**src/rtl/dmem_arbiter_pkg.sv**
```systemverilog
// dmem_arbiter_pkg
// Shared definitions for the data-memory arbiter slice:
//   - arb_state_e : lock FSM encoding (IDLE, LOCK0, LOCK1)
//   - PORT0/PORT1 : requester indices into two-bit valid/grant vectors
//   - MEM_DEPTH / MEM_IDX_W : data memory depth and the address bits it decodes
package dmem_arbiter_pkg;

  typedef enum logic [1:0] {
    ST_IDLE  = 2'd0,
    ST_LOCK0 = 2'd1,
    ST_LOCK1 = 2'd2
  } arb_state_e;

  localparam int unsigned PORT0     = 0;
  localparam int unsigned PORT1     = 1;

  localparam int unsigned MEM_DEPTH = 1024;
  localparam int unsigned MEM_IDX_W = 10;

endpackage

```
**src/rtl/dmem_arbiter_pick.sv**
```systemverilog
// rr_pick2
// Pure combinational two-requester arbiter.
// Ports:
//   valid      in  [1:0] request vector, bit n = port n
//   last_grant in  1     port that won the most recent access
//   rr_en      in  1     1 = round-robin on contention, 0 = port 0 always wins
//   gnt        out [1:0] one-hot grant (all zero when nobody requests)
module rr_pick2
  import dmem_arbiter_pkg::*;
(
  input  logic [1:0] valid,
  input  logic       last_grant,
  input  logic       rr_en,
  output logic [1:0] gnt
);

  always_comb begin
    gnt = 2'b00;
    if (valid[PORT0] && valid[PORT1]) begin
      // On contention, round-robin hands the grant to whoever did not win last.
      if (rr_en && !last_grant) begin
        gnt[PORT1] = 1'b1;
      end else begin
        gnt[PORT0] = 1'b1;
      end
    end else begin
      gnt = valid;
    end
  end

endmodule

```
**src/rtl/dmem_arbiter.sv**
```systemverilog
// dmem_arbiter
// Shares a single-port data memory (1-cycle registered read) between the CPU
// load/store stage (port 0) and the debug/loader port (port 1).
// Ports:
//   clk, rst                 clock, asynchronous active-high reset
//   pN_valid/ready           request handshake for port N
//   pN_we, pN_lock           request type (1 = write) and grant-lock request
//   pN_addr, pN_wdata        word address and write data
//   pN_rvalid, pN_rdata      read return, one cycle after the read is accepted
//   mem_addr, mem_wrData     address / write data to the memory
//   mem_wrMem, mem_rdMem     memory write / read strobes
//   mem_rdData               registered read data from the memory
//
// Handshake: a request is accepted in the cycle where pN_valid and pN_ready are
// both high; ready is a combinational function of the current valids, lock
// state and last grant. Requesters keep valid/we/addr/wdata stable until they
// see ready. The memory operation is committed at the next rising edge.
module dmem_arbiter
  import dmem_arbiter_pkg::*;
#(
  parameter int DATA_W = 32,
  parameter int ADDR_W = 32,
  parameter bit RR_EN  = 1'b1
) (
  input  logic              clk,
  input  logic              rst,
  input  logic              p0_valid,
  output logic              p0_ready,
  input  logic              p0_we,
  input  logic              p0_lock,
  input  logic [ADDR_W-1:0] p0_addr,
  input  logic [DATA_W-1:0] p0_wdata,
  output logic              p0_rvalid,
  output logic [DATA_W-1:0] p0_rdata,
  input  logic              p1_valid,
  output logic              p1_ready,
  input  logic              p1_we,
  input  logic              p1_lock,
  input  logic [ADDR_W-1:0] p1_addr,
  input  logic [DATA_W-1:0] p1_wdata,
  output logic              p1_rvalid,
  output logic [DATA_W-1:0] p1_rdata,
  output logic [ADDR_W-1:0] mem_addr,
  output logic [DATA_W-1:0] mem_wrData,
  output logic              mem_wrMem,
  output logic              mem_rdMem,
  input  logic [DATA_W-1:0] mem_rdData
);

  arb_state_e        state_q, state_d;
  logic              last_grant_q, last_grant_d;
  logic              rd_pend_q, rd_pend_d;
  logic              rd_owner_q, rd_owner_d;
  logic [ADDR_W-1:0] addr_q, addr_d;
  logic [DATA_W-1:0] wdata_q, wdata_d;

  logic [1:0]        req;
  logic [1:0]        gnt;
  logic              any_gnt;
  logic              sel_port;
  logic              sel_we;
  logic              sel_lock;

  // A held lock masks the other port out before arbitration.
  always_comb begin
    req = 2'b00;
    case (state_q)
      ST_IDLE:  req = {p1_valid, p0_valid};
      ST_LOCK0: req = {1'b0, p0_valid};
      ST_LOCK1: req = {p1_valid, 1'b0};
      default:  req = 2'b00;
    endcase
  end

  rr_pick2 u_pick (
    .valid      (req),
    .last_grant (last_grant_q),
    .rr_en      (RR_EN),
    .gnt        (gnt)
  );

  always_comb begin
    state_d      = state_q;
    last_grant_d = last_grant_q;
    rd_pend_d    = 1'b0;
    rd_owner_d   = rd_owner_q;
    addr_d       = addr_q;
    wdata_d      = wdata_q;
    any_gnt      = gnt[PORT0] | gnt[PORT1];
    sel_port     = gnt[PORT1];
    sel_we       = 1'b0;
    sel_lock     = 1'b0;

    if (gnt[PORT1]) begin
      addr_d   = p1_addr;
      wdata_d  = p1_wdata;
      sel_we   = p1_we;
      sel_lock = p1_lock;
    end else if (gnt[PORT0]) begin
      addr_d   = p0_addr;
      wdata_d  = p0_wdata;
      sel_we   = p0_we;
      sel_lock = p0_lock;
    end

    if (any_gnt) begin
      last_grant_d = sel_port;
      if (!sel_we) begin
        rd_pend_d  = 1'b1;
        rd_owner_d = sel_port;
      end
    end

    // The lock is released on any cycle its owner drops pN_lock, whether or
    // not that cycle carries an access.
    case (state_q)
      ST_IDLE: begin
        if (any_gnt && sel_lock) begin
          state_d = sel_port ? ST_LOCK1 : ST_LOCK0;
        end
      end
      ST_LOCK0: if (!p0_lock) state_d = ST_IDLE;
      ST_LOCK1: if (!p1_lock) state_d = ST_IDLE;
      default:  state_d = ST_IDLE;
    endcase
  end

  always_ff @(posedge clk or posedge rst) begin
    if (rst) begin
      state_q      <= ST_IDLE;
      last_grant_q <= 1'b1;
      rd_pend_q    <= 1'b0;
      rd_owner_q   <= 1'b0;
      addr_q       <= '0;
      wdata_q      <= '0;
    end else begin
      state_q      <= state_d;
      last_grant_q <= last_grant_d;
      rd_pend_q    <= rd_pend_d;
      rd_owner_q   <= rd_owner_d;
      addr_q       <= addr_d;
      wdata_q      <= wdata_d;
    end
  end

  // addr_d/wdata_d already fall back to the held values when nobody is granted.
  assign mem_addr   = addr_d;
  assign mem_wrData = wdata_d;
  assign mem_wrMem  = any_gnt &  sel_we & ~rst;
  assign mem_rdMem  = any_gnt & ~sel_we & ~rst;

  assign p0_ready   = gnt[PORT0] & ~rst;
  assign p1_ready   = gnt[PORT1] & ~rst;

  assign p0_rvalid  = rd_pend_q & ~rd_owner_q;
  assign p1_rvalid  = rd_pend_q &  rd_owner_q;
  assign p0_rdata   = p0_rvalid ? mem_rdData : '0;
  assign p1_rdata   = p1_rvalid ? mem_rdData : '0;

endmodule

```
**config.mk**
```make
export PLATFORM = ihp-sg13g2
export DESIGN_NAME = dmem_arbiter
export DESIGN_NICKNAME = d
export VERILOG_FILES = /design/src/rtl/dmem_arbiter_pkg.sv /design/src/rtl/dmem_arbiter_pick.sv /design/src/rtl/dmem_arbiter.sv
export SDC_FILE = /design/constraint.sdc
export NUM_CORES = 1
export LEC_CHECK = 0
export ABC_AREA = 0
export BUFFER_PORTS_ARGS = -buffer_cell sg13g2_buf_2
export CAP_MARGIN = 20
export CELL_PAD_IN_SITES_DETAIL_PLACEMENT = 1
export CELL_PAD_IN_SITES_GLOBAL_PLACEMENT = 2
export CORE_AREA = 25 25 197 200
export DETAILED_ROUTE_END_ITERATION = 12
export DIE_AREA = 0 0 222 225
export HOLD_SLACK_MARGIN = 0.05
export PLACE_DENSITY_LB_ADDON = 0.15
export SYNTH_ARGS = -nofsm -noshare
export SYNTH_HDL_FRONTEND = slang
export SYNTH_HIERARCHICAL = 1
export SYNTH_SLANG_ARGS = --single-unit
```
**constraint.sdc**
```tcl
create_clock -name clk -period 2.9 [get_ports clk]
set_input_delay 0.58 -clock clk [delete_from_list [all_inputs] [get_ports clk]]
set_output_delay 0.58 -clock clk [all_outputs]
set_load 0.005 [all_outputs]
```
# After elaboration in Yosys (flattened, before gate mapping)

Cells that the tools add are included.

Reductions and logical operators: 5
Mux-type cells: 21
$lt $le $gt $ge: 0
Multiply operators: 0
Equality and inequality tests: 5
$add $sub $neg: 0
Shift operators: 0
Divide/modulo/power cells: 0
Bitwise logic cells: 12

Operators with widths:

| cell                                                            | number |
|---|---|
| 32-bit two-way mux                                              | 6 |
| 2-bit one-hot mux with 3 select lines                           | 2 |
| 2-bit two-way mux                                               | 5 |
| 1-bit AND                                                       | 8 |
| 1-bit two-way mux                                               | 8 |
| 2-bit inequality test, second input constant                    | 3 |
| 1-bit NOT                                                       | 3 |
| 3-bit AND reduction                                             | 1 |
| 2-bit by 1-bit == test with 1-bit output, second input constant | 1 |
| 2-bit == test, second input constant                            | 1 |
| 1-bit logical AND                                               | 2 |
| 2-bit zero test                                                 | 1 |
| 2-bit AND reduction                                             | 1 |
| 1-bit bitwise OR                                                | 1 |

Memories: 0
Bits in read-only memories: 0
Bits in registers: 69
Memory bits (writable): 0
Input port bits: 168
Latch bits: 0
Word-level logic and storage cells: 49
Output and inout bits: 134

# Logic depth before layout (Yosys ltp)

Gate-level depths: netlist (run 1).

Depth in word-level cells: 9
Mapped depth: 9
Mapped depth without buffers: 6

# By module

Netlist (run 1), hierarchy kept.

Modules (own cells, without submodules):

| module       | cells each | area an instance (µm²) | times used | sequential area each (µm²) |
|---|---|---|---|---|
| dmem_arbiter | 453        | 6923.7                 | 1          | 3380.2 |
| rr_pick2     | 5          | 45.4                   | 1          | 0.0 |

# Worst setup path after synthesis (run 1)

Ideal clock, no wire load.

Kind: input-to-output
Start: input rst
End: output mem_rdMem
Slack: 0.482 ns
Cell stages on the path: 2
Required time: 2.320 ns
Data arrival time: 1.838 ns
Path buffers: 0
Cells stage by stage: inv_1 and2_1

Word-level cells in the longest chain between the ends: 2

Ends and longest elaborated chain:

| what        | RTL line            | text |
|---|---|---|
| from (decl) | dmem_arbiter.sv:26  | `input logic rst,` |
| 1-bit NOT   | dmem_arbiter.sv:150 | `assign mem_rdMem = any_gnt & ~sel_we & ~rst;` |
| 1-bit AND   | dmem_arbiter.sv:150 |  |
| to (decl)   | dmem_arbiter.sv:46  | `output logic mem_rdMem,` |

Every way passes these cells.

# Worst setup path in the final report (run 1)

Start: input p0_valid
End: output mem_addr[5]

Word-level cells in the longest chain between the ends: 5

Ends and longest elaborated chain:

| what                                      | RTL line                | text |
|---|---|---|
| from (decl)                               | dmem_arbiter.sv:27      | `input logic p0_valid,` |
| 2-bit one-hot mux with 3 select lines (*) | dmem_arbiter.sv:67      | `case (state_q)` |
| via req[0]                                | dmem_arbiter.sv:57      | `logic [1:0] req;` |
| 1-bit logical AND                         | dmem_arbiter_pick.sv:19 | `if (valid[PORT0] && valid[PORT1]) begin` |
| 2-bit two-way mux (*)                     | dmem_arbiter_pick.sv:19 |  |
| via gnt[0]                                | dmem_arbiter.sv:58      | `logic [1:0] gnt;` |
| 32-bit two-way mux (*)                    | dmem_arbiter.sv:99      | `end else if (gnt[PORT0]) begin` |
| 32-bit two-way mux (*)                    | dmem_arbiter.sv:94      | `if (gnt[PORT1]) begin` |
| to (decl)                                 | dmem_arbiter.sv:43      | `output logic [ADDR_W-1:0] mem_addr,` |

Mark *: on every way through the listed nets, which the timed path passes. The rest lies on a longest branch.

==> qor.csv, run 1 <==
stage,metric,value,unit
power,pwr-share-comb,21.4,%
route,vias,4191,
synthesis,synth_area_leader_cell,dfrbpq_1,
global_route,grt_max_degree,17,
floorplanning,die_w,222,µm
route,drt-initial-drc-count,120,
clock_tree,cts_buffers,17,
power,swShare,22.6,%
sta,fin_ws,0.482,ns
floorplanning,nWellTaps,0,
floorplanning,coreArea,29100,µm²
sta,clock_skew,0.00644,ns
clock_tree,clock-sinks,69,
route,drc,0,
cells_and_area,drive_gt1_share,40.1,%
cells_and_area,area.growth.synth_to_final,50.9,%
worst_setup_path,crit_required,2.32,ns
route,postRouteAntennaNets,0,
run_status,outcome,"complete, but fails checks",
route,via_per_inst,5.12,
sta,min_period,2.42,ns
power,p_int,0.00276,W
sta,period_share,83.4,%
cells_and_area,diodes,0,
hold_path,hold_class,reg2reg,
synthesis,avgSynthCellArea,15.2,µm²
synthesis,seq_area_frac_synth,48.5,%
sta,max_freq,0.414,GHz
worst_setup_path,start_kind,primary input,
clock_tree,post-cts-setup-buffers,0,
route,dr.pass1.iters,4,
synthesis,yosysWarnings,4,
synthesis,yosysTopAreaCellShare,48.5,%
floorplanning,initial_utilization,23.9,%
clock_tree,clk_latency,0.29,ns
power,power.leakage,1160,nW
place,gp_congestion,0.642,
worst_setup_path,cp_max_fo,8,
synthesis,synth_cell_types,20,
power,power_density,339,nW/µm²
worst_setup_path,crit_type,in2out,
global_route,grt_overflow_total,0,
floorplanning,io_pins,302,
power,peakVddDrop,0.00341,V
global_route,track_usage,7.51,%
clock_tree,cts_tree,done,
place,numPortBuffers,301,
clock_tree,clockRootBuffer,buf_8,
place,pre_cts_ws,0.433,ns
place,placed_cells,790,
sta,maxSlewViolCount,0,
worst_setup_path,end_kind,primary output,
cells_and_area,fin_cells,818,
route,drt_wl_total,28.6,mm
clock_tree,clk_pin_slew_worst_paths,0.03,ns
synthesis,synth_ff_type,dfrbpq_1,
synthesis,synthCells,458,
global_route,grt_pass1_vias,4808,
synthesis,ys_ff_latch,69,
flow_run,maxCapViolCount,0,
sta,tightest_slew,0.231,ns
clock_tree,htree_levels,4,
power,power,0.00356,W
place,hpwl,25.0,mm
floorplanning,die_y,225,µm
floorplanning,dieArea,50000,µm²
power,switchingPower,0.000806,W
sta,relSlewSlack,90.8,%
power,clkPwrFrac,33.6,%
clock_tree,clk_path_buf_depth,2,
run_status,violations,fanout limit,
global_route,antenna_found_initial,0,
sta,drv_fanout,1,
worst_setup_path,cp.arrival,1.84,ns
sta,finalHoldViolCount,0,
sta,finalSetupTns,0,ns
synthesis,syn_area,6970,µm²
sta,setup_viol,0,
cells_and_area,nNetsFinal,977,
power,seqPwrFrac,44.9,%
clock_tree,hold_buffers,0,
sta,rsz0062_at_grt,false,
synthesis,ys_top_cells_by_area,"dfrbpq_1 49%, and2_1 17%, a21oi_1 8.6%",
clock_tree,post_cts_resize_count,0,
floorplanning,num_rows,45,
global_route,grt_pass1_wl,40.5,mm
route,wire_per_inst,34.9,µm
[worst max-delay path, cell delays in order]
cell	delay, ns
buf_2	0.05
nor2b_1	0.11
and2_1	0.20
buf_2	0.17
buf_2	0.13
buf_1	0.17
and2_1	0.13
a21oi_1	0.05
o21ai_1	0.13
buf_2	0.11
[cell usage in the layout, fill, tap and decap left out, drive strengths merged]
master  netlist  final
a21oi        66     66
a22oi         1      1
and2        131    131
buf          38    386
dfrbpq       69     69
inv           6     17
nand2        65     65
nand2b        3      3
nand3b        1      1
nor2          4      4
nor2b         5      5
nor3          2      2
o21ai        66     66
tiehi         1      2
[state kept, by name (all words and copies together), names as in the netlist]
signal and flops:
state_q 2, rd_pend_q 1, wdata_q 32, rd_owner_q 1, addr_q 32, last_grant_q 1
[cell families after synthesis]
kind of cell           after synthesis  share of synthesized area [%]
and+or+nand+nor                    211                           25.8
AOI/OAI and AO/OA                  133                           17.3
DFF                                 69                           48.5
buffers and inverters               44                           8.25
other                                1                          0.104
[power by group through the flow]
stage,registers (W),clock network [W],logic (W)
global placement,0.00161,0,0.000777
finish,0.00160,0.00120,0.000763
floorplan,0.00160,0,0.000385
global route,0.00161,0.00127,0.000863
detailed placement,0.00161,0,0.000783
CTS,0.00160,0.00123,0.000787
[layout make-up]
| class | count | area (µm²) |
|---|---|---|
| fillers | 2184 | 18600 |
| multi-input cells | 344 | 3010 |
| clock buffers | 17 | 749 |
| repair buffers | 369 | 3270 |
| tie cells | 2 | 14.5 |
| clock inverters | 11 | 59.9 |
| flip-flops and latches | 69 | 3380 |
| inverters | 6 | 38.1 |
[per-stage QoR]
stage | instance area, µm² | util, % | hold slack (ns)
global placement | 9710 | 33.3 | 0.269
finish | 10500 | 36.1 | 0.277
floorplan | 6980 | - | 0.249
detailed placement | 9710 | 33.3 | 0.279
CTS | 10500 | 36.1 | 0.287
global route | 10500 | 36.1 | 0.306
[Yosys cell counts (2+ instances only)]
cell / count
nor2b_1: 5
dfrbpq_1: 69
and2_1: 131
buf_8: 11
o21ai_1: 66
nand2_1: 65
inv_1: 5
a21oi_1: 66
buf_1: 5
buf_2: 20
nand2b_1: 2
nor3_1: 2
nor2_1: 4
[final timing paths]
check | slack (ns) | to | start | depth (start not counted)
max in group asynchronous | 1.53 | addr_q[14]$_DFF_PP0_ | rst | 5
setup / recovery | 0.48 | mem_addr[5] | p0_valid | 10
hold / removal | 0.28 | state_q[0]$_DFFE_PP0P_ | state_q[1]$_DFFE_PP0P_ | 1
min in group asynchronous | 0.77 | addr_q[0]$_DFF_PP0_ | rst | 3
setup reg to reg | 1.48 | addr_q[5]$_DFF_PP0_ | last_grant_q$_DFFE_PP1P_ | 9
hold reg to reg | 0.28 | state_q[0]$_DFFE_PP0P_ | state_q[1]$_DFFE_PP0P_ | 1
[layer usage]
layer / vias up / routed length (µm) / track usage (%)
Metal5: - / 0 / 0
Metal4: 0 / 60 / 0
Metal3: 18 / 13400 / 12.7
Metal2: 1923 / 15100 / 17.8
Metal1: 2250 / - / -
Note: power is estimated with default switching activity, not from simulation.
==> run 2: changes to the inputs <==
ABC_AREA = 1   (was 0)
CORE_AREA = 25 25 207 210   (was 25 25 197 200)
DIE_AREA = 0 0 232 235   (was 0 0 222 225)
clock period = 2.1 ns   (was 2.9 ns; I/O delays follow)
==> qor.csv, run 2 <==
stage,metric,value,unit,change
power,power,0.00679,W,was 0.00356 W
route,via_per_inst,4.99,,was 5.12
power,clkPwrFrac,24.2,%,was 33.6%
global_route,use_metal2,14.9,%,was 17.8%
sta,rsz0062_at_grt,false,,unchanged
cells_and_area,layout_commonest_cell,buf_2,,unchanged
sta,relSlewSlack,90.5,%,was 90.8%
synthesis,avgSynthCellArea,13.7,µm²,was 15.2 µm²
route,drt_wl_total,27.4,mm,was 28.6 mm
sta,drv_fanout,1,,unchanged
clock_tree,clk_path_buf_depth,2,,unchanged
cells_and_area,final_cell_mix,"312 x buf_2, 205 x nand2_1, 69 x nor2_1, 69 x nand3_1, 69 x dfrbpq_1",,"was 307 x buf_2, 131 x and2_1, 69 x dfrbpq_1"
power,pwr-share-comb,35.1,%,was 21.4%
route,wire_per_inst,31.9,µm,was 34.9 µm
place,numPortBuffers,301,,unchanged
power,peakVddDrop,0.00820,V,was 0.00341 V
global_route,track_usage,6.64,%,was 7.51%
place,hpwl,24.0,mm,was 25.0 mm
sta,min_period,1.90,ns,
flow_run,maxCapViolCount,0,,unchanged
cells_and_area,drive_gt1_share,40.0,%,was 40.1%
global_route,grt_overflow_total,0,,unchanged
cells_and_area,diodes,0,,unchanged
worst_setup_path,rr_startpoint,state_q[1]$_DFFE_PP0P_,,was last_grant_q$_DFFE_PP1P_
synthesis,synth_area_leader_cell,dfrbpq_1,,unchanged
power,swShare,28.3,%,was 22.6%
clock_tree,clock-sinks,69,,unchanged
power,p_int,0.00487,W,was 0.00276 W
worst_setup_path,r2r_end,state_q[0]$_DFFE_PP0P_,,was addr_q[5]$_DFF_PP0_
cells_and_area,area.growth.synth_to_final,53.3,%,was 50.9%
cells_and_area,nNetsFinal,1018,,was 977
clock_tree,post_cts_resize_count,0,,unchanged
sta,tightest_slew,0.237,ns,was 0.231 ns
route,drt-initial-drc-count,135,,was 120
synthesis,yosysTopAreaCellShare,49.4,%,was 48.5%
floorplanning,die_w,232,µm,was 222 µm
global_route,grt_pass1_vias,4918,,was 4808
cells_and_area,multi_input_area,2760,µm²,was 3010 µm²
place,gp_congestion,0.633,,was 0.642
route,vias,4288,,was 4191
sta,setup_viol,0,,unchanged
clock_tree,cts_buffers,17,,unchanged
synthesis,ys_top_cells_by_area,"dfrbpq_1 49%, nand2_1 22%, nand3_1 9.1%",,"was dfrbpq_1 49%, and2_1 17%, a21oi_1 8.6%"
worst_setup_path,reg2regPathDepth,10,,was 9
clock_tree,clockRootBuffer,buf_8,,unchanged
synthesis,synth_ff_type,dfrbpq_1,,unchanged
floorplanning,coreArea,32900,µm²,was 29100 µm²
floorplanning,num_rows,48,,was 45
global_route,grt_pass1_wl,39.2,mm,was 40.5 mm
sta,max_freq,0.525,GHz,
global_route,grt_busiest_layer,Metal2,,unchanged
global_route,grt_max_degree,17,,unchanged
synthesis,yosysWarnings,4,,unchanged
clock_tree,htree_levels,4,,unchanged
run_status,outcome,"complete, but fails checks",,unchanged
cells_and_area,reg_top3,"addr_q: 32 flops, wdata_q: 32 flops, state_q: 2 flops",,unchanged
synthesis,ys_ff_latch,69,,unchanged
hold_path,holdCritStartpoint,rd_owner_q$_DFFE_PP0P_,,was state_q[1]$_DFFE_PP0P_
hold_path,whs_path_depth,2,,was 1
hold_path,hold_class,reg2reg,,unchanged
worst_setup_path,crit_required,1.68,ns,was 2.32 ns
synthesis,synth_common_cells,"206 x nand2_1, 69 x dfrbpq_1, 69 x nand3_1, 69 x nor2_1, 43 x inv_1",,"was 131 x and2_1, 69 x dfrbpq_1, 66 x a21oi_1, 66 x o21ai_1, 65 x nand2_1"
sta,clock_skew,0.00305,ns,was 0.00644 ns
synthesis,synthCells,499,,was 458
clock_tree,clk_pin_slew_worst_paths,0.03,ns,about the same
clock_tree,post-cts-setup-buffers,0,,unchanged
synthesis,synth_cell_types,17,,was 20
power,switchingPower,0.00192,W,was 0.000806 W
route,drc,0,,unchanged
cells_and_area,fill_cells,2531,,was 2184
floorplanning,nWellTaps,0,,unchanged
power,seqPwrFrac,40.7,%,was 44.9%
worst_setup_path,end_kind,primary output,,unchanged
floorplanning,dieArea,54500,µm²,was 50000 µm²
global_route,use_metal3,12.0,%,was 12.7%
clock_tree,clk_latency,0.30,ns,was 0.29 ns
floorplanning,io_pins,302,,unchanged
power,power.leakage,1390,nW,was 1160 nW
route,dr.pass1.iters,4,,unchanged
synthesis,seq_area_frac_synth,49.4,%,was 48.5%
global_route,antenna_found_initial,0,,unchanged
sta,finalSetupTns,0,ns,unchanged
cells_and_area,regArea,3380,µm²,unchanged
clock_tree,cts_tree,done,,unchanged
worst_setup_path,crit_type,in2out,,unchanged
sta,period_share,90.7,%,
sta,finalHoldViolCount,0,,unchanged
power,power_density,647,nW/µm²,was 339 nW/µm²
route,postRouteAntennaNets,0,,unchanged
synthesis,yosysMostFrequentCell,nand2_1,,was and2_1
hold_path,holdPathEnd,rd_owner_q$_DFFE_PP0P_,,was state_q[0]$_DFFE_PP0P_
floorplanning,die_y,235,µm,was 225 µm
synthesis,syn_area,6850,µm²,was 6970 µm²
floorplanning,initial_utilization,20.8,%,was 23.9%
worst_setup_path,start_kind,primary input,,unchanged
worst_setup_path,cp_max_fo,8,,unchanged
worst_setup_path,cp.arrival,1.48,ns,was 1.84 ns
worst_setup_path,reg2reg_slack,0.87,ns,was 1.48 ns
run_status,violations,fanout limit,,unchanged
sta,maxSlewViolCount,0,,unchanged
clock_tree,hold_buffers,0,,unchanged
global_route,grtUsagemetal4,0,%,unchanged
## run 2: power by group through the flow
stage          sequential [W]  combinational (W)  clock (W)
2_1_floorplan         0.00275            0.00121          0
3_3_place_gp          0.00277            0.00244          0
3_5_place_dp          0.00278            0.00245          0
4_1_cts               0.00277            0.00246    0.00168
5_1_grt               0.00280            0.00272    0.00175
6_report              0.00276            0.00239    0.00164
## run 2: worst max path at each step
stage                      startpoint                  end  depth (start not counted)
2_1_floorplan                     rst  addr_q[0]$_DFF_PP0_                          1
3_3_place_gp                 p0_valid         mem_addr[20]                         11
3_5_place_dp                 p1_valid          mem_addr[4]                         10
4_1_cts        state_q[1]$_DFFE_PP0P_         mem_addr[19]                         10
5_1_grt        state_q[1]$_DFFE_PP0P_       mem_wrData[29]                         10
6_report                     p0_valid        mem_wrData[0]                         10
## run 2: final cells by class
| cell class | count | area share (%) |
|---|---|---|
| clock inverter | 11 | 0.570 |
| timing repair buffer | 359 | 31.4 |
| tie | 2 | 0.138 |
| sequential | 69 | 32.2 |
| clock buffer | 17 | 7.14 |
| inverter | 44 | 2.33 |
| multi-input combinational | 357 | 26.3 |
## run 2: critical path, cell delays in order
cell and delay, ns:
buf_2 0.05, nor2b_1 0.11, nand2b_1 0.10, nand2_2 0.11, buf_2 0.15, buf_2 0.13
buf_2 0.13, nand2_1 0.05, nand3_1 0.12, buf_2 0.11
## run 2: per-stage QoR
step / util (%) / area (µm²) / hold slack, ns / worst slack (ns) / instances
global placement: 29.4 / 9670 / 0.299 / 0.0759 / 831
global route: 31.9 / 10500 / 0.297 / 0.00737 / 859
detailed placement: 29.4 / 9670 / 0.308 / 0.0625 / 831
CTS: 31.8 / 10500 / 0.301 / 0.0125 / 859
floorplan: - / 6850 / 0.276 / 0.268 / 500
finish: 31.9 / 10500 / 0.310 / 0.196 / 859
## run 2: kinds of logic (layout without fill, tap and decap cells)
logic type      after synthesis  in the layout  share of synthesized area [%]
simple gates                355            355                           39.8
buf+inv                      72            431                           10.4
flops                        69             69                           49.4
compound gates                2              2                          0.291
other cells                   1              2                          0.106
## run 2: per-layer routing
layer / up-vias / wire length, µm
Metal5: - / 0
Metal4: 0 / 79
Metal3: 23 / 14000
Metal2: 1965 / 13400
Metal1: 2300 / -
==> run 3: changes to the inputs <==
GPL_TIMING_DRIVEN = 0   (was default)
==> qor.csv, run 3 (same netlist as run 2, synthesis figures left out) <==
stage,metric,value,unit,change
clock_tree,clock-sinks,69,,unchanged
sta,setup_viol,0,,unchanged
clock_tree,htree_levels,4,,unchanged
global_route,grt_pass1_wl,40.4,mm,was 39.2 mm
route,wire_per_inst,32.7,µm,was 31.9 µm
worst_setup_path,end_kind,flop,,was primary output
place,placed_cells,841,,was 831
route,drc,0,,unchanged
power,switchingPower,0.00206,W,was 0.00192 W
cells_and_area,fin_cells,897,,was 859
cells_and_area,reg_top3,"addr_q: 32 flops, wdata_q: 32 flops, state_q: 2 flops",,unchanged
cells_and_area,fill_cells,2512,,was 2531
place,gp_congestion,0.632,,was 0.633
cells_and_area,nNetsFinal,1056,,was 1018
global_route,antenna_found_initial,0,,unchanged
worst_setup_path,crit_required,2.28,ns,was 1.68 ns
cells_and_area,area.growth.synth_to_final,61.8,%,was 53.3%
run_status,outcome,"complete, but fails checks",,unchanged
clock_tree,clk_pin_slew_worst_paths,0.03,ns,about the same
cells_and_area,finish.utilization,33.7,%,was 31.9%
sta,finalHoldViolCount,0,,unchanged
clock_tree,cts_buffers,17,,unchanged
worst_setup_path,crit_path_top_delay_cell,buf_4,,was buf_2
sta,drv_fanout,1,,unchanged
sta,min_period,2.04,ns,was 1.90 ns
worst_setup_path,crit_buf_inv,18,,was 5
sta,fin_ws,0.0618,ns,was 0.196 ns
floorplanning,die_y,235,µm,unchanged
place,hpwl,25.1,mm,was 24.0 mm
worst_setup_path,cp_max_fo,8,,unchanged
flow_run,maxCapViolCount,0,,unchanged
place,numPortBuffers,301,,unchanged
sta,tightest_slew,0.241,ns,was 0.237 ns
hold_path,hold_class,reg2reg,,unchanged
floorplanning,initial_utilization,20.8,%,unchanged
clock_tree,clockRootBuffer,buf_8,,unchanged
sta,relSlewSlack,90.4,%,was 90.5%
route,postRouteAntennaNets,0,,unchanged
floorplanning,nWellTaps,0,,unchanged
route,drt_wl_total,29.3,mm,was 27.4 mm
worst_setup_path,reg2reg_slack,0.09,ns,was 0.87 ns
worst_setup_path,start_kind,primary input,,unchanged
power,power_density,655,nW/µm²,was 647 nW/µm²
floorplanning,dieArea,54500,µm²,unchanged
clock_tree,clk_latency,0.30,ns,about the same
global_route,track_usage,6.94,%,was 6.64%
worst_setup_path,slowest_delay,0.12,ns,was 0.15 ns
sta,clock_skew,0.0119,ns,was 0.00305 ns
floorplanning,die_w,232,µm,unchanged
global_route,grt_overflow_total,0,,unchanged
power,clkPwrFrac,22.8,%,was 24.2%
cells_and_area,drive_gt1_share,41.0,%,was 40.0%
run_status,violations,fanout limit,,unchanged
cells_and_area,diodes,0,,unchanged
cells_and_area,final_cell_mix,"306 x buf_2, 205 x nand2_1, 69 x nor2_1, 69 x nand3_1, 67 x dfrbpq_1",,"was 312 x buf_2, 205 x nand2_1, 69 x nor2_1, 69 x nand3_1, 69 x dfrbpq_1"
worst_setup_path,cpLargestDelayFamily,buffers and inverters,,unchanged
worst_setup_path,cpMostUsedCell,buf_1,,was buf_2
power,power.leakage,1360,nW,was 1390 nW
power,swShare,28.4,%,was 28.3%
sta,maxSlewViolCount,0,,unchanged
worst_setup_path,reg2regPathDepth,22,,was 10
floorplanning,num_rows,48,,unchanged
power,peakVddDrop,0.0166,V,was 0.00820 V
floorplanning,coreArea,32900,µm²,unchanged
hold_path,whs_path_depth,2,,unchanged
worst_setup_path,crit_type,in2reg,,was in2out
hold_path,holdCritStartpoint,rd_owner_q$_DFFE_PP0P_,,unchanged
route,dr.pass1.iters,4,,unchanged
cells_and_area,layout_commonest_cell,buf_2,,unchanged
clock_tree,cts_tree,done,,unchanged
hold_path,holdPathEnd,rd_owner_q$_DFFE_PP0P_,,unchanged
global_route,grt_max_degree,17,,unchanged
power,p_int,0.00519,W,was 0.00487 W
clock_tree,clk_path_buf_depth,2,,unchanged
floorplanning,io_pins,302,,unchanged
global_route,grt_pass1_vias,4886,,was 4918
sta,period_share,97.1,%,was 90.7%
route,vias,4469,,was 4288
route,via_per_inst,4.98,,was 4.99
route,drt-initial-drc-count,218,,was 135
worst_setup_path,rr_startpoint,state_q[0]$_DFFE_PP0P_,,was state_q[1]$_DFFE_PP0P_
power,seqPwrFrac,38.1,%,was 40.7%
worst_setup_path,cp.arrival,2.22,ns,was 1.48 ns
sta,max_freq,0.491,GHz,was 0.525 GHz
worst_setup_path,path_cells,buf_2 -> nor2b_2 -> nand3_1 -> nand2_2 -> buf_8 -> buf_8 -> buf_4 -> buf_4 -> buf_2 -> buf_4 -> nand2_1 -> nand3_1 -> buf_1 -> buf_1 -> buf_1 -> buf_1 -> buf_1 -> buf_1 -> buf_1 -> buf_1 -> buf_1 -> buf_1 -> buf_1,,was buf_2 -> nor2b_1 -> nand2b_1 -> nand2_2 -> buf_2 -> buf_2 -> buf_2 -> nand2_1 -> nand3_1 -> buf_2
power,pwr-share-comb,39.1,%,was 35.1%
place,pre_cts_ws,-0.539,ns,was 0.0625 ns
worst_setup_path,r2r_end,wdata_q[28]$_DFF_PP0_,,was state_q[0]$_DFFE_PP0P_
[run 3: what timing repair did]
item                                    in CTS  in global routing
pin swaps                                    3                  6
setup buffers                                1                 27
gates resized for setup                     37                 10
gates cloned                                 0                  0
endpoints found under the hold margin        0                  0
endpoints found under the setup margin      63                 53
hold buffers                                 0                  0
[run 3: metal layers]
layer   routed length [µm]  part of all wire, %  track usage, %  vias to the layer above
Metal1                   -                    -               -                     2379
Metal2               14500                   49            15.9                     2044
Metal3               14500                   50            12.2                       46
Metal4                 315                  1.1               0                        0
Metal5                   0                    0               0                        -
[run 3: how the worst max path moves through the flow]
stage / start / end / slack (ns) / cells past startpoint
2_1_floorplan: rst / addr_q[0]$_DFF_PP0_ / 0.27 / 1
3_3_place_gp: rst / wdata_q[15]$_DFF_PP0_ / -0.49 / 2
3_5_place_dp: p0_valid / mem_wrData[7] / -0.54 / 14
4_1_cts: p0_valid / mem_wrData[7] / 0.005 / 14
5_1_grt: state_q[0]$_DFFE_PP0P_ / wdata_q[28]$_DFF_PP0_ / -0.05 / 22
6_report: p1_valid / wdata_q[28]$_DFF_PP0_ / 0.06 / 23
[run 3: power groups by stage]
stage	Clock (W)	Combinational (W)	Sequential (W)
floorplan	0	0.00121	0.00275
finish	0.00166	0.00284	0.00276
detailed placement	0	0.00266	0.00278
global placement	0	0.00250	0.00278
CTS	0.00170	0.00276	0.00276
global route	0.00176	0.00318	0.00280
[run 3: final cells by class]
class                           instances  area [µm²]  share of cell area, %
Tie cell                                2        14.5                  0.131
Clock buffer                           17         749                   6.76
Sequential cell                        69        3380                   30.5
Clock inverter                         11        59.9                  0.540
Timing Repair Buffer                  369        3390                   30.6
Multi-Input combinational cell        357        2760                   24.9
Buffer                                 28         468                   4.23
Inverter                               44         247                   2.23
[run 3: per-stage QoR]
step / hold WS (ns) / setup TNS (ns) / cell area, µm² / total power (W)
after detailed placement: 0.296 / -33.49 / 9880 / 0.00543
after global placement: 0.290 / -32.66 / 9590 / 0.00529
after global routing: 0.272 / -0.106 / 11100 / 0.00773
after floorplan: 0.276 / 0 / 6850 / 0.00396
after CTS: 0.299 / 0 / 10800 / 0.00722
final: 0.297 / 0 / 11100 / 0.00726
[run 3: worst min-delay path, cell delays in order, from the launching register on]
cell and delay (ns):
dfrbpq_1 0.18, nand2_1 0.04, nand2_1 0.04
